File: config.mk
export PLATFORM = asap7
export DESIGN_NAME = master_unit
export DESIGN_NICKNAME = d
export VERILOG_FILES = /design/src/rtl/master_pkg.sv /design/src/rtl/master_alu.sv /design/src/rtl/master_unit.sv
export SDC_FILE = /design/constraint.sdc
export NUM_CORES = 1
export LEC_CHECK = 0
export ABC_AREA = 1
export BUFFER_PORTS_ARGS = -buffer_cell BUFx2_ASAP7_75t_R
export CORE_MARGIN = 0.75
export CORE_UTILIZATION = 58
export CORNER = BC
export DETAILED_ROUTE_END_ITERATION = 10
export PLACE_DENSITY = 0.8
export SYNTH_ARGS = -nofsm -noshare
export SYNTH_HDL_FRONTEND = slang
export SYNTH_HIERARCHICAL = 1
export SYNTH_MINIMUM_KEEP_SIZE = 0
export SYNTH_SLANG_ARGS = --single-unit
File: constraint.sdc
# times in ps, capacitances in fF
create_clock -name boardclk -period 563 [get_ports boardclk]
set_input_delay 56.3 -clock boardclk [delete_from_list [all_inputs] [get_ports boardclk]]
set_output_delay 56.3 -clock boardclk [all_outputs]
set_load 1 [all_outputs]
File: src/rtl/master_pkg.sv
// ---------------------------------------------------------------------------
// master_pkg
// Shared types and constants for the master_unit register-file/ALU datapath.
//   - op_e   : 4-bit op-code enumeration (16 operations)
//   - ins_t  : instruction word layout {op, Rx, Ry, Rz}
//   - DATA_W / REG_ADDR_W / NUM_REGS and instruction field slice positions
// ---------------------------------------------------------------------------
package master_pkg;

    localparam int DATA_W     = 16;
    localparam int REG_ADDR_W = 4;
    localparam int NUM_REGS   = 1 << REG_ADDR_W;
    localparam int INS_W      = 16;

    // Instruction field slices
    localparam int OP_MSB = 15;
    localparam int OP_LSB = 12;
    localparam int RX_MSB = 11;
    localparam int RX_LSB = 8;
    localparam int RY_MSB = 7;
    localparam int RY_LSB = 4;
    localparam int RZ_MSB = 3;
    localparam int RZ_LSB = 0;

    typedef enum logic [3:0] {
        OP_ADD   = 4'h0,
        OP_SUB   = 4'h1,
        OP_AND   = 4'h2,
        OP_OR    = 4'h3,
        OP_XOR   = 4'h4,
        OP_NOR   = 4'h5,
        OP_SLL   = 4'h6,
        OP_SRL   = 4'h7,
        OP_SRA   = 4'h8,
        OP_INC   = 4'h9,
        OP_DEC   = 4'hA,
        OP_NOT   = 4'hB,
        OP_SLT   = 4'hC,
        OP_MOV   = 4'hD,
        OP_SWAPB = 4'hE,
        OP_NOP   = 4'hF
    } op_e;

    typedef struct packed {
        op_e                   op;
        logic [REG_ADDR_W-1:0] rx;
        logic [REG_ADDR_W-1:0] ry;
        logic [REG_ADDR_W-1:0] rz;
    } ins_t;

    function automatic ins_t decode_ins(input logic [INS_W-1:0] w);
        ins_t d;
        d.op = op_e'(w[OP_MSB:OP_LSB]);
        d.rx = w[RX_MSB:RX_LSB];
        d.ry = w[RY_MSB:RY_LSB];
        d.rz = w[RZ_MSB:RZ_LSB];
        return d;
    endfunction

endpackage

File: src/rtl/master_alu.sv
// ---------------------------------------------------------------------------
// master_alu
// Purely combinational ALU for master_unit. All results wrap modulo 2^16.
// Ports:
//   op_i  : operation (op_e)
//   a_i   : operand A (R[Rx])
//   b_i   : operand B (R[Ry]); shifts use only b_i[3:0]
//   res_o : result
//   we_o  : register/display write enable, low only for NOP
// ---------------------------------------------------------------------------
module master_alu
    import master_pkg::*;
(
    input  op_e               op_i,
    input  logic [DATA_W-1:0] a_i,
    input  logic [DATA_W-1:0] b_i,
    output logic [DATA_W-1:0] res_o,
    output logic              we_o
);

    logic [3:0] shamt;
    assign shamt = b_i[3:0];

    always_comb begin
        res_o = '0;
        we_o  = 1'b1;
        case (op_i)
            OP_ADD:   res_o = a_i + b_i;
            OP_SUB:   res_o = a_i - b_i;
            OP_AND:   res_o = a_i & b_i;
            OP_OR:    res_o = a_i | b_i;
            OP_XOR:   res_o = a_i ^ b_i;
            OP_NOR:   res_o = ~(a_i | b_i);
            OP_SLL:   res_o = a_i << shamt;
            OP_SRL:   res_o = a_i >> shamt;
            OP_SRA:   res_o = DATA_W'($signed(a_i) >>> shamt);
            OP_INC:   res_o = a_i + DATA_W'(1);
            OP_DEC:   res_o = a_i - DATA_W'(1);
            OP_NOT:   res_o = ~a_i;
            OP_SLT:   res_o = DATA_W'($signed(a_i) < $signed(b_i));
            OP_MOV:   res_o = a_i;
            OP_SWAPB: res_o = {a_i[7:0], a_i[15:8]};
            OP_NOP:   we_o  = 1'b0;
            default:  we_o  = 1'b0;
        endcase
    end

endmodule

File: src/rtl/master_unit.sv
// ---------------------------------------------------------------------------
// master_unit
// Register-file/ALU execution unit. A clock-enable divider produces one
// execution tick every CLK_DIV boardclk cycles; on each tick the instruction
// Rz <= Rx op Ry executes and the result is registered onto disp.
// Parameters:
//   CLK_DIV  : boardclk cycles per execution tick (2 .. 2^24)
// Ports:
//   boardclk : system clock, rising edge
//   rst      : synchronous active-high reset
//   ins      : instruction {op[15:12], Rx[11:8], Ry[7:4], Rz[3:0]}
//   enable   : one-cycle execution tick
//   disp     : result of the last executed (non-NOP) instruction
// Build option:
//   ZERO_REG_EN : when defined, R0 reads as zero and writes to it are
//                 dropped (disp still shows the result).
// ---------------------------------------------------------------------------
module master_unit
    import master_pkg::*;
#(
    parameter int unsigned CLK_DIV = 4
) (
    input  logic              boardclk,
    input  logic              rst,
    input  logic [INS_W-1:0]  ins,
    output logic              enable,
    output logic [DATA_W-1:0] disp
);

    localparam int CNT_W = (CLK_DIV > 2) ? $clog2(CLK_DIV) : 1;
    localparam logic [CNT_W-1:0] CNT_LAST = CNT_W'(CLK_DIV - 1);

    logic [CNT_W-1:0]                 cnt_q, cnt_d;
    logic [NUM_REGS-1:0][DATA_W-1:0]  regs_q, regs_d;
    logic [DATA_W-1:0]                disp_q, disp_d;

    ins_t              ins_s;
    logic [DATA_W-1:0] op_a, op_b, alu_res;
    logic              alu_we, wr_reg;

    // Tick decoded from the registered count so it is glitch-free.
    assign enable = (cnt_q == CNT_LAST);
    assign cnt_d  = enable ? '0 : cnt_q + CNT_W'(1);

    assign ins_s = decode_ins(ins);

    // Operand reads see pre-edge register contents, so Rz==Rx/Ry uses
    // the old value.
`ifdef ZERO_REG_EN
    assign op_a   = (ins_s.rx == '0) ? '0 : regs_q[ins_s.rx];
    assign op_b   = (ins_s.ry == '0) ? '0 : regs_q[ins_s.ry];
    assign wr_reg = enable && alu_we && (ins_s.rz != '0);
`else
    assign op_a   = regs_q[ins_s.rx];
    assign op_b   = regs_q[ins_s.ry];
    assign wr_reg = enable && alu_we;
`endif

    master_alu u_alu (
        .op_i  (ins_s.op),
        .a_i   (op_a),
        .b_i   (op_b),
        .res_o (alu_res),
        .we_o  (alu_we)
    );

    always_comb begin
        regs_d = regs_q;
        if (wr_reg) begin
            regs_d[ins_s.rz] = alu_res;
        end
    end

    // disp follows every non-NOP tick, including R0 writes in the
    // zero-register build.
    assign disp_d = (enable && alu_we) ? alu_res : disp_q;

    always_ff @(posedge boardclk) begin
        if (rst) begin
            cnt_q  <= '0;
            disp_q <= '0;
            for (int i = 0; i < NUM_REGS; i++) begin
                regs_q[i] <= DATA_W'(i);
            end
        end else begin
            cnt_q  <= cnt_d;
            disp_q <= disp_d;
            regs_q <= regs_d;
        end
    end

    assign disp = disp_q;

endmodule

==> out/metrics.csv, run 1 <==
stage;metric;value;unit
status;status;finished clean;
placed_design;place_congestion;0.668;
timing;min_period;521;ps
floorplan;boundaryPins;35;
yosys;synth_seq_area_share;0.229;
power;p_per_area;6220;nW/um2
clocking;clk_pin_slew_worst_paths;14;ps
grt;grt_pass1_vias;25095;
setup_path;critPathMaxStageDelay;34;ps
layout;diodes;0;
grt;gr-total-overflow;0;
grt;grt_pass1_wl;14.4;mm
clocking;cts.sinks;274;
clocking;htree_levels;1;
timing;fin_skew;10.2;ps
yosys;ys_warn_count;33;
timing;max_freq;1.92;GHz
clocking;hold_buffers;0;
clocking;cts_max_path_buffers;3;
setup_path;worst-endpoint-arrival;570;ps
timing;setup_violations;0;
timing;period_share;0.926;
timing;hold_violations;0;
placed_design;io_buffers;34;
placed_design;dp_worst_setup_slack;-7.69;ps
layout;area_growth;3.59;%
routing;drt_first_iter_violations;594;
routing;drtPass1Iterations;6;
timing;rsz0062_at_grt;no;
floorplan;rows;90;
yosys;ys_ff_latch;274;
yosys;syn_area;349;um2
clocking;clk_latency;71;ps
layout;fin_cells;3297;
routing;drc;0;
layout;n_fill_cell;2995;
clocking;cts_resized;0;
clocking;cts_setup_buffers;0;
timing;setup_tns;0;ps
timing;slew_headroom;0.333;
yosys;synth_fp_nets;3160;
timing;tightestPinTransition;213;ps
placed_design;placed_area;354;um2
setup_path;crit_path_top_delay_cell;FAx1;
layout;finalInstanceArea;361;um2
floorplan;die_h;26.0;um
setup_path;cp_max_fo;51;
floorplan;initial_utilization;0.586;
layout;final_layout_size_suffix_gt1_frac;0.201;
grt;grt.total_usage;0.170;
flow_run;cap_violations;0;
setup_path;crit_type;input port to flip-flop;
placed_design;hpwl;7.01;mm
placed_design;dp_cells;3269;
timing;slew_viol_final;0;
grt;grt_max_degree;102;
timing;fin_ws;41.9;ps
clocking;ctsRootBufferMaster;BUFx8;
setup_path;timing.critical_path.mode_cell;NAND2x1;
worst_hold_path;holdCritPathClass;flip-flop to flip-flop;
routing;wl;9.71;mm
setup_path;required;612;ps
setup_path;worstSetupStartpointType;input port;
routing;vias;28479;
setup_path;endpoint_kind;flip-flop;
routing;avgViaCountPerCell;8.64;
yosys;synthesis.instances;3137;
floorplan;dieArea;677;um2
clocking;cts_made_buffers;17;
layout;finish.utilization;0.607;
routing;final_antenna_net_count;0;
floorplan;coreArea;596;um2
power;p_leak;224;nW
power;ir_drop;2.54;mV
yosys;yosysUniqueCellTypes;43;
yosys;syn_area_per_cell;0.111;um2
clocking;cts_tree;done;
floorplan;chipWidth;26.0;um
layout;nets;3131;
routing;wl_per_cell;2.94;um
cell families after synthesis:
kind of cell             Yosys count  share of synthesized area
AND/OR/NAND/NOR                 1195                      0.310
AO/OA/AOI/OAI                   1116                      0.349
buffers and inverters            500                     0.0876
flip-flops                       274                      0.229
XOR/XNOR                          39                     0.0180
adder cells (fa/ha/maj)           13                    0.00593
registers in the layout (all words and copies together) (netlist names):
signal  count
cnt_q       2
disp       16
regs_q    256
final timing paths:
kind | slack [ps] | cells after the start | to | from
worst max register to register | 45 | 26 | regs_q[31] | regs_q[0]
worst max-delay path | 42 | 25 | regs_q[31] | ins[8]
worst min register to register | 36 | 1 | regs_q[80] | regs_q[80]
worst min-delay path | 36 | 1 | regs_q[80] | regs_q[80]
power by group:
part | switching, W | internal (W)
Sequential | 0.00000641 | 0.000743
Clock | 0.000295 | 0.000335
Combinational | 0.000541 | 0.000326
Total | 0.000842 | 0.00140
placed cells by master, fill, tap and decap left out, types with 8 or more instances in the layout:
cell	netlist	routed
AOI21x1	483	483
NAND2x1	413	412
NOR2x1	381	381
AO21x1	307	307
DFFHQNx1	274	274
AND2x2	228	228
INVx1	235	226
OAI21x1	205	205
BUFx3	36	146
OR3x1	61	61
OA21x2	44	44
AND3x1	39	39
XOR2x2	34	34
BUFx2	208	31
BUFx6f	2	29
OA211x2	28	28
NAND3x1	15	15
INVx2	9	14
BUFx16f	0	14
AO32x1	14	14
NOR2x2	12	12
NOR3x1	12	12
OR4x1	11	11
AOI22x1	11	11
AO221x1	10	10
NAND2x2	8	9
MAJx2	8	8
layout make-up:
type | instances | area, um2 | area share
Clock buffer | 24 | 6.53 | 0.0181
Clock inverter | 4 | 0.714 | 0.00198
Inverter | 247 | 11.3 | 0.0312
Multi-Input combinational cell | 2363 | 239 | 0.660
Sequential cell | 274 | 79.9 | 0.221
Tap cell | 180 | 5.25 | 0.0145
Timing Repair Buffer | 205 | 19.2 | 0.0532
layer usage:
layer  routed length, um  GRT usage
M7                     0          0
M3                  4780      0.353
M2                  2890      0.381
M4                  1660     0.0493
M5                   366     0.0401
M6                    15          0
cell usage after synthesis:
cell | instances | share of area
AO221x1 | 10 | 0.0042
AOI22x1 | 11 | 0.0046
NAND2x1 | 413 | 0.10
NAND3x1 | 15 | 0.0069
NOR3x1 | 12 | 0.0055
XOR2x2 | 34 | 0.016
AOI221x1 | 4 | 0.0023
OR4x1 | 11 | 0.0032
OR2x2 | 4 | 0.0010
AND4x1 | 3 | 0.00088
INVx6 | 1 | 0.00033
AND2x2 | 228 | 0.057
MAJx2 | 8 | 0.0030
OA22x2 | 1 | 0.00042
BUFx2 | 208 | 0.043
DFFHQNx1 | 274 | 0.23
NAND2x2 | 8 | 0.0033
INVx1 | 235 | 0.029
AOI21x1 | 483 | 0.16
BUFx4f | 1 | 0.00033
XNOR2x2 | 4 | 0.0018
OAI22x1 | 2 | 0.00084
AOI211x1 | 3 | 0.0015
BUFx12f | 1 | 0.00075
OA211x2 | 28 | 0.0094
AND3x1 | 39 | 0.0098
OR5x1 | 7 | 0.0023
AO22x1 | 4 | 0.0015
BUFx4 | 5 | 0.0015
NOR2x2 | 12 | 0.0050
INVx2 | 9 | 0.0015
BUFx3 | 36 | 0.0090
NOR2x1 | 381 | 0.096
AO32x1 | 14 | 0.0047
AO21x1 | 307 | 0.077
INVx3 | 2 | 0.00042
OAI21x1 | 205 | 0.069
OA21x2 | 44 | 0.013
BUFx6f | 2 | 0.00084
OR3x1 | 61 | 0.015
XOR2x1 | 1 | 0.00050
FAx1 | 5 | 0.0029
NOR3x2 | 1 | 0.00084
per-stage QoR:
step | power (W) | hold WS, ps
after detailed placement | 0.00162 | 35.3
after global placement | 0.00162 | 34.8
after global routing | 0.00228 | 36.7
final | 0.00225 | 36.0
after CTS | 0.00222 | 35.5
after floorplan | 0.00146 | 34.1
critical path, delay by kind of cell:
kind / cells / cell delay (ps)
buffers and inverters: 5 / 91
AOI/OAI and AO/OA: 11 / 182
and+or+nand+nor: 6 / 108
adders and majority gates: 3 / 78
Power figures use the tool's default switching activity.
==> run 2, diff against run 1 <==
--- a/config.mk
+++ b/config.mk
@@ -5,13 +5,13 @@
 export SDC_FILE = /design/constraint.sdc
 export NUM_CORES = 1
 export LEC_CHECK = 0
-export ABC_AREA = 1
 export BUFFER_PORTS_ARGS = -buffer_cell BUFx2_ASAP7_75t_R
 export CORE_MARGIN = 0.75
 export CORE_UTILIZATION = 58
 export CORNER = BC
 export DETAILED_ROUTE_END_ITERATION = 10
 export PLACE_DENSITY = 0.8
+export REMOVE_ABC_BUFFERS = 1
 export SYNTH_ARGS = -nofsm -noshare
 export SYNTH_HDL_FRONTEND = slang
 export SYNTH_HIERARCHICAL = 1
==> out/metrics.csv, run 2 <==
stage;metric;value;unit;change
clocking;cts.sinks;274;;unchanged
clocking;clk_latency;69;ps;was 71 ps
layout;most-common-layout-cells;OA211x2 (400), NAND2x1 (366), DFFHQNx1 (274);;was AOI21x1 (483), NAND2x1 (412), NOR2x1 (381)
clocking;clk_pin_slew_worst_paths;22;ps;was 14 ps
setup_path;cp_max_fo;5;;was 51
floorplan;chipWidth;24.7;um;was 26.0 um
layout;nets;2699;;was 3131
routing;wl;9.06;mm;was 9.71 mm
clocking;htree_levels;1;;unchanged
power;p_leak;224;nW;about the same
clocking;ctsRootBufferMaster;BUFx8;;unchanged
timing;setup_violations;8;;was 0
yosys;syn_area_per_cell;0.117;um2;was 0.111 um2
setup_path;crit_path_top_delay_cell;DFFHQNx1;;was FAx1
yosys;yosys.area_share.simple;0.242;;was 0.310
yosys;synthTopCellsByArea;DFFHQNx1 (26%), OA211x2 (15%), NAND2x1 (10%);;was DFFHQNx1 (23%), AOI21x1 (16%), NAND2x1 (10%)
clocking;cts_max_path_buffers;3;;unchanged
grt;grt_pass1_vias;23580;;was 25095
layout;layout_commonest_cell;OA211x2;;was AOI21x1
routing;drt_first_iter_violations;1037;;was 594
timing;max_freq;1.76;GHz;was 1.92 GHz
routing;drc;0;;unchanged
setup_path;critPathMaxStageDelay;49;ps;was 34 ps
routing;final_antenna_net_count;0;;unchanged
yosys;synth_comb_area_leader;compound AO/OA/AOI/OAI gates;;unchanged
clocking;hold_buffers;0;;unchanged
yosys;yosysMostFrequentCell;OA211x2;;was AOI21x1
setup_path;required;628;ps;was 612 ps
timing;min_period;567;ps;was 521 ps
layout;finalInstanceArea;327;um2;was 361 um2
layout;largest_reg_flops;256;;unchanged
floorplan;dieArea;611;um2;was 677 um2
layout;finish.utilization;0.614;;was 0.607
grt;gr-total-overflow;0;;unchanged
yosys;yosysUniqueCellTypes;52;;was 43
yosys;yosys_most_used_dff;DFFHQNx1;;unchanged
yosys;synth-xor-area-share;0.0283;;was 0.0180
flow_run;cap_violations;0;;unchanged
floorplan;boundaryPins;35;;unchanged
setup_path;worst-endpoint-arrival;632;ps;was 570 ps
setup_path;endpoint_kind;flip-flop;;unchanged
yosys;synth_seq_area_share;0.255;;was 0.229
yosys;ys_warn_count;33;;unchanged
yosys;ys_ff_latch;274;;unchanged
grt;grt.total_usage;0.171;;was 0.170
timing;slew_viol_final;0;;unchanged
floorplan;coreArea;533;um2;was 596 um2
timing;fin_ws;-3.85;ps;was 41.9 ps
routing;drtPass1Iterations;4;;was 6
routing;avgViaCountPerCell;9.55;;was 8.64
yosys;synth_top_area_cell;DFFHQNx1;;unchanged
placed_design;place_congestion;0.678;;was 0.668
timing;rsz0062_at_grt;yes;;was no
timing;tightestPinTransition;178;ps;was 213 ps
routing;wl_per_cell;3.17;um;was 2.94 um
yosys;synth_compound_area_frac;0.358;;was 0.349
floorplan;rows;85;;was 90
setup_path;worstSetupStartpointType;flip-flop;;was input port
status;failed_checks;setup timing;;
yosys;synthesis.instances;2667;;was 3137
status;status;complete, but fails checks;;was finished clean
clocking;cts_made_buffers;16;;was 17
clocking;cts_tree;done;;unchanged
timing;hold_violations;0;;unchanged
floorplan;initial_utilization;0.587;;was 0.586
setup_path;crit_type;flip-flop to flip-flop;;was input port to flip-flop
yosys;synth_commonest_cells;OA211x2 (400), NAND2x1 (366), DFFHQNx1 (274);;was AOI21x1 (483), NAND2x1 (413), NOR2x1 (381)
grt;grt_max_degree;122;;was 102
floorplan;die_h;24.7;um;was 26.0 um
layout;final_layout_size_suffix_gt1_frac;0.394;;was 0.201
placed_design;hpwl;6.17;mm;was 7.01 mm
yosys;syn_area;313;um2;was 349 um2
grt;grt_pass1_wl;13.2;mm;was 14.4 mm
timing;period_share;1.01;;was 0.926
layout;regMostFlops;regs_q;;unchanged
power;ir_drop;3.55;mV;was 2.54 mV
yosys;synthArstFlopShare;0;;unchanged
layout;area_growth;4.51;%;was 3.59%
power;p_per_area;6860;nW/um2;was 6220 nW/um2
timing;slew_headroom;0.444;;was 0.333
timing;fin_skew;9.72;ps;was 10.2 ps
yosys;yosysTopAreaCellShare;0.255;;was 0.229
placed_design;placed_area;319;um2;was 354 um2
worst_hold_path;holdCritPathClass;input port to flip-flop;;was flip-flop to flip-flop
routing;vias;27276;;was 28479
yosys;yosys.area_share.adder;0.0121;;was 0.00593
placed_design;io_buffers;34;;unchanged
layout;diodes;0;;unchanged
==> run 2: cell count changes after synthesis, sizes merged, moves of 60 or more <==
cell / before / now
OA33: 0 / 64
OR3: 61 / 207
OAI21: 205 / 145
NOR2: 393 / 48
AOI21: 483 / 25
OA211: 28 / 400
AO21: 307 / 160
AND2: 228 / 88
==> run 2: layer usage <==
metal / wire length [um] / global-route usage / up-vias
M3: 4390 / 0.355 / 2899
M1: - / - / 9577
M5: 352 / 0.0429 / 16
M6: 10 / 0.000415 / 2
M7: 6 / 0.00109 / -
M2: 2700 / 0.383 / 14404
M4: 1610 / 0.0491 / 378
==> run 2: where the power goes <==
part	switching, W	total, W	internal, W	leakage [nW]
Clock	0.000285	0.000594	0.000309	6.53
Sequential	0.00000408	0.000746	0.000742	43.9
Combinational	0.000476	0.000903	0.000427	174
==> run 2: critical path, delay by kind of cell, from the launching register on <==
kind                       cells  cell delay [ps]
buffers and inverters          4               37
AOI/OAI and AO/OA             10              211
DFF                            1               49
and+or+nand+nor                8              130
adders and majority gates      6              128
==> run 2: metrics by stage <==
| step | power, W | setup TNS (ps) | std cells | setup slack (ps) | hold slack, ps |
|---|---|---|---|---|---|
| global placement | 0.00164 | -4592 | 2822 | -65.1 | 42.7 |
| global route | 0.00228 | -129 | 2856 | -13.6 | 25.7 |
| detailed placement | 0.00165 | -5493 | 2822 | -69.8 | 42.6 |
| finish | 0.00224 | -23.6 | 2856 | -3.85 | 21.7 |
| CTS | 0.00222 | 0 | 2854 | 2.67 | 29.3 |
| floorplan | 0.00137 | -11105 | 2406 | -169 | 41.7 |
==> run 2: worst paths after layout <==
| path | cells after the start | from | slack [ps] | to |
|---|---|---|---|---|
| worst max register to register | 28 | regs_q[96] | -4 | regs_q[16] |
| worst min-delay path | 3 | rst | 22 | regs_q[51] |
| worst max-delay path | 28 | regs_q[96] | -4 | regs_q[16] |
| worst min register to register | 2 | regs_q[71] | 43 | regs_q[71] |
==> run 2: cell type report <==
type                    instances  area, um2
flip-flops and latches        274       79.9
repair buffers                252       23.2
multi-input cells            1870        201
well taps                     170       4.96
fillers                      2742        206
inverters                     262       11.6
clock inverters                 5      0.816
clock buffers                  23       6.07
==> run 2: logic make-up (layout without fill, tap and decap cells) <==
group           after synthesis  count (layout)
xor+xnor                     55              55
buf+inv                     523             542
compound gates              961             961
fa+ha+maj                    26              26
simple gates                828             828
flops                       274             274
==> run 2: timing repair <==
| item | in CTS | in global routing |
|---|---|---|
| endpoints found under the setup margin | 8 | 27 |
| setup buffers | 4 | 3 |
| gates cloned | 0 | 0 |
| resized for setup | 1 | 7 |
| pin swaps | 6 | 16 |
==> run 3, diff against run 2 <==
--- a/config.mk
+++ b/config.mk
@@ -6,6 +6,7 @@
 export NUM_CORES = 1
 export LEC_CHECK = 0
 export BUFFER_PORTS_ARGS = -buffer_cell BUFx2_ASAP7_75t_R
+export CORE_ASPECT_RATIO = 0.5
 export CORE_MARGIN = 0.75
 export CORE_UTILIZATION = 58
 export CORNER = BC
==> out/metrics.csv, run 3 (synthesized netlist as in run 2, its figures left out) <==
stage;metric;value;unit;change
grt;grt_pass1_wl;13.1;mm;was 13.2 mm
timing;period_share;0.990;;was 1.01
routing;drtPass1Iterations;5;;was 4
layout;regMostFlops;regs_q;;unchanged
timing;rsz0062_at_grt;yes;;unchanged
floorplan;initial_utilization;0.588;;was 0.587
power;seqPwrFrac;0.337;;was 0.333
timing;setup_tns;0;ps;was -23.6 ps
setup_path;worstSetupStartpointType;flip-flop;;unchanged
setup_path;cp_max_fo;6;;was 5
timing;setup_violations;0;;was 8
power;power_switching;0.000758;W;was 0.000765 W
layout;layout_commonest_cell;OA211x2;;unchanged
setup_path;r2r_cells;28;;unchanged
timing;slew_viol_final;0;;unchanged
clocking;cts_max_path_buffers;3;;unchanged
layout;final_layout_size_suffix_gt1_frac;0.395;;was 0.394
setup_path;required;624;ps;was 628 ps
grt;grt.total_usage;0.169;;was 0.171
routing;drc;0;;unchanged
setup_path;crit_type;flip-flop to flip-flop;;unchanged
status;status;finished clean;;was complete, but fails checks
placed_design;placed_area;320;um2;was 319 um2
timing;tightestPinTransition;172;ps;was 178 ps
clocking;clk_pin_slew_worst_paths;17;ps;was 22 ps
layout;finalInstanceArea;327;um2;about the same
routing;wl_per_cell;3.15;um;was 3.17 um
power;ir_drop;3.90;mV;was 3.55 mV
timing;min_period;558;ps;was 567 ps
setup_path;r2r_slack;5;ps;was -4 ps
routing;vias;27024;;was 27276
clocking;cts_made_buffers;15;;was 16
grt;grt_pass1_vias;22805;;was 23580
power;internal-power;0.00146;W;was 0.00148 W
power;p_sw_frac;0.342;;was 0.341
layout;finish.utilization;0.615;;was 0.614
grt;grt_max_degree;103;;was 122
placed_design;dp_worst_setup_slack;-53.6;ps;was -69.8 ps
power;p_leak;225;nW;was 224 nW
clocking;ctsRootBufferMaster;BUFx8;;unchanged
floorplan;dieArea;616;um2;was 611 um2
clocking;cts.sinks;274;;unchanged
placed_design;place_congestion;0.685;;was 0.678
setup_path;endpoint_kind;flip-flop;;unchanged
timing;fin_skew;7.61;ps;was 9.72 ps
routing;avgViaCountPerCell;9.51;;was 9.55
timing;max_freq;1.79;GHz;was 1.76 GHz
clocking;htree_levels;1;;unchanged
setup_path;critPathCapture;regs_q[240];;was regs_q[16]
timing;fin_ws;5.35;ps;was -3.85 ps
layout;most-common-layout-cells;OA211x2 (400), NAND2x1 (365), DFFHQNx1 (273);;was OA211x2 (400), NAND2x1 (366), DFFHQNx1 (274)
power;power_frac_clock;0.251;;was 0.265
layout;diodes;0;;unchanged
grt;gr-total-overflow;0;;unchanged
worst_hold_path;min_from;regs_q[68];;was rst
placed_design;hpwl;6.18;mm;was 6.17 mm
routing;wl;8.96;mm;was 9.06 mm
floorplan;die_h;17.9;um;was 24.7 um
setup_path;crit_path_top_delay_cell;DFFHQNx2;;was DFFHQNx1
power;total_power;0.00222;W;was 0.00224 W
clocking;cts_tree;done;;unchanged
power;combPwrFrac;0.412;;was 0.402
setup_path;r2r_end;regs_q[240];;was regs_q[16]
power;p_per_area;6780;nW/um2;was 6860 nW/um2
routing;drt_first_iter_violations;1215;;was 1037
timing;slew_headroom;0.461;;was 0.444
floorplan;rows;60;;was 85
floorplan;boundaryPins;35;;unchanged
routing;final_antenna_net_count;0;;unchanged
layout;nets;2708;;was 2699
flow_run;cap_violations;0;;unchanged
setup_path;r2r_start;regs_q[96];;unchanged
clocking;clk_latency;66;ps;was 69 ps
setup_path;startpoint;regs_q[96];;unchanged
worst_hold_path;holdCritPathClass;flip-flop to flip-flop;;was input port to flip-flop
clocking;hold_buffers;0;;unchanged
floorplan;coreArea;532;um2;was 533 um2
floorplan;chipWidth;34.3;um;was 24.7 um
layout;largest_reg_flops;256;;unchanged
layout;area_growth;4.48;%;was 4.51%
setup_path;critPathMaxStageDelay;50;ps;was 49 ps
timing;hold_violations;0;;unchanged
setup_path;worst-endpoint-arrival;618;ps;was 632 ps
placed_design;io_buffers;34;;unchanged
[run 3: power groups by stage]
stage	clock network, W	logic [W]	registers [W]
after floorplan	0	0.000601	0.000771
after global placement	0	0.000885	0.000772
after detailed placement	0	0.000890	0.000772
after CTS	0.000549	0.000892	0.000747
after global routing	0.000569	0.000936	0.000745
final	0.000556	0.000914	0.000746
[run 3: layout make-up]
cell class / count / area, um2
Timing Repair Buffer: 262 / 24.2
Fill cell: 2727 / 205
Tap cell: 151 / 4.40
Multi-Input combinational cell: 1870 / 201
Clock buffer: 22 / 5.66
Sequential cell: 274 / 79.9
Inverter: 262 / 11.6
Clock inverter: 2 / 0.496
[run 3: stage by stage]
step                      hold WS [ps]  instances
final                             43.1       2843
after global routing              44.4       2843
after CTS                         43.2       2839
after detailed placement          42.5       2815
after global placement            42.6       2815
after floorplan                   41.7       2406
[run 3: how the worst min path moves through the flow]
| stage | cells after the start | slack [ps] | end |
|---|---|---|---|
| after floorplan | 2 | 42 | regs_q[0] |
| after global placement | 2 | 43 | regs_q[75] |
| after detailed placement | 2 | 43 | regs_q[7] |
| after CTS | 2 | 43 | regs_q[7] |
| after global routing | 2 | 44 | regs_q[72] |
| final | 2 | 43 | regs_q[68] |
[run 3: routing by layer]
layer / vias to the layer above / GRT usage / wire (um)
M1: 9592 / - / -
M2: 14315 / 0.385 / 2740
M3: 2823 / 0.338 / 4190
M4: 286 / 0.0713 / 1780
M5: 8 / 0.0269 / 252
M6: 0 / 0 / 5
M7: - / 0 / 0
[run 3: critical path: cells and delay by family, from the launching register on]
kind	cells	cell delay [ps]
flip-flops	1	50
adder cells (fa/ha/maj)	6	126
AND/OR/NAND/NOR	7	111
AO/OA/AOI/OAI	10	206
buffers and inverters	5	53
[run 3: timing repair]
item,4_1_cts,5_1_grt
endpoints found under the setup margin,0,13
setup buffers,0,4
resized for setup,0,7
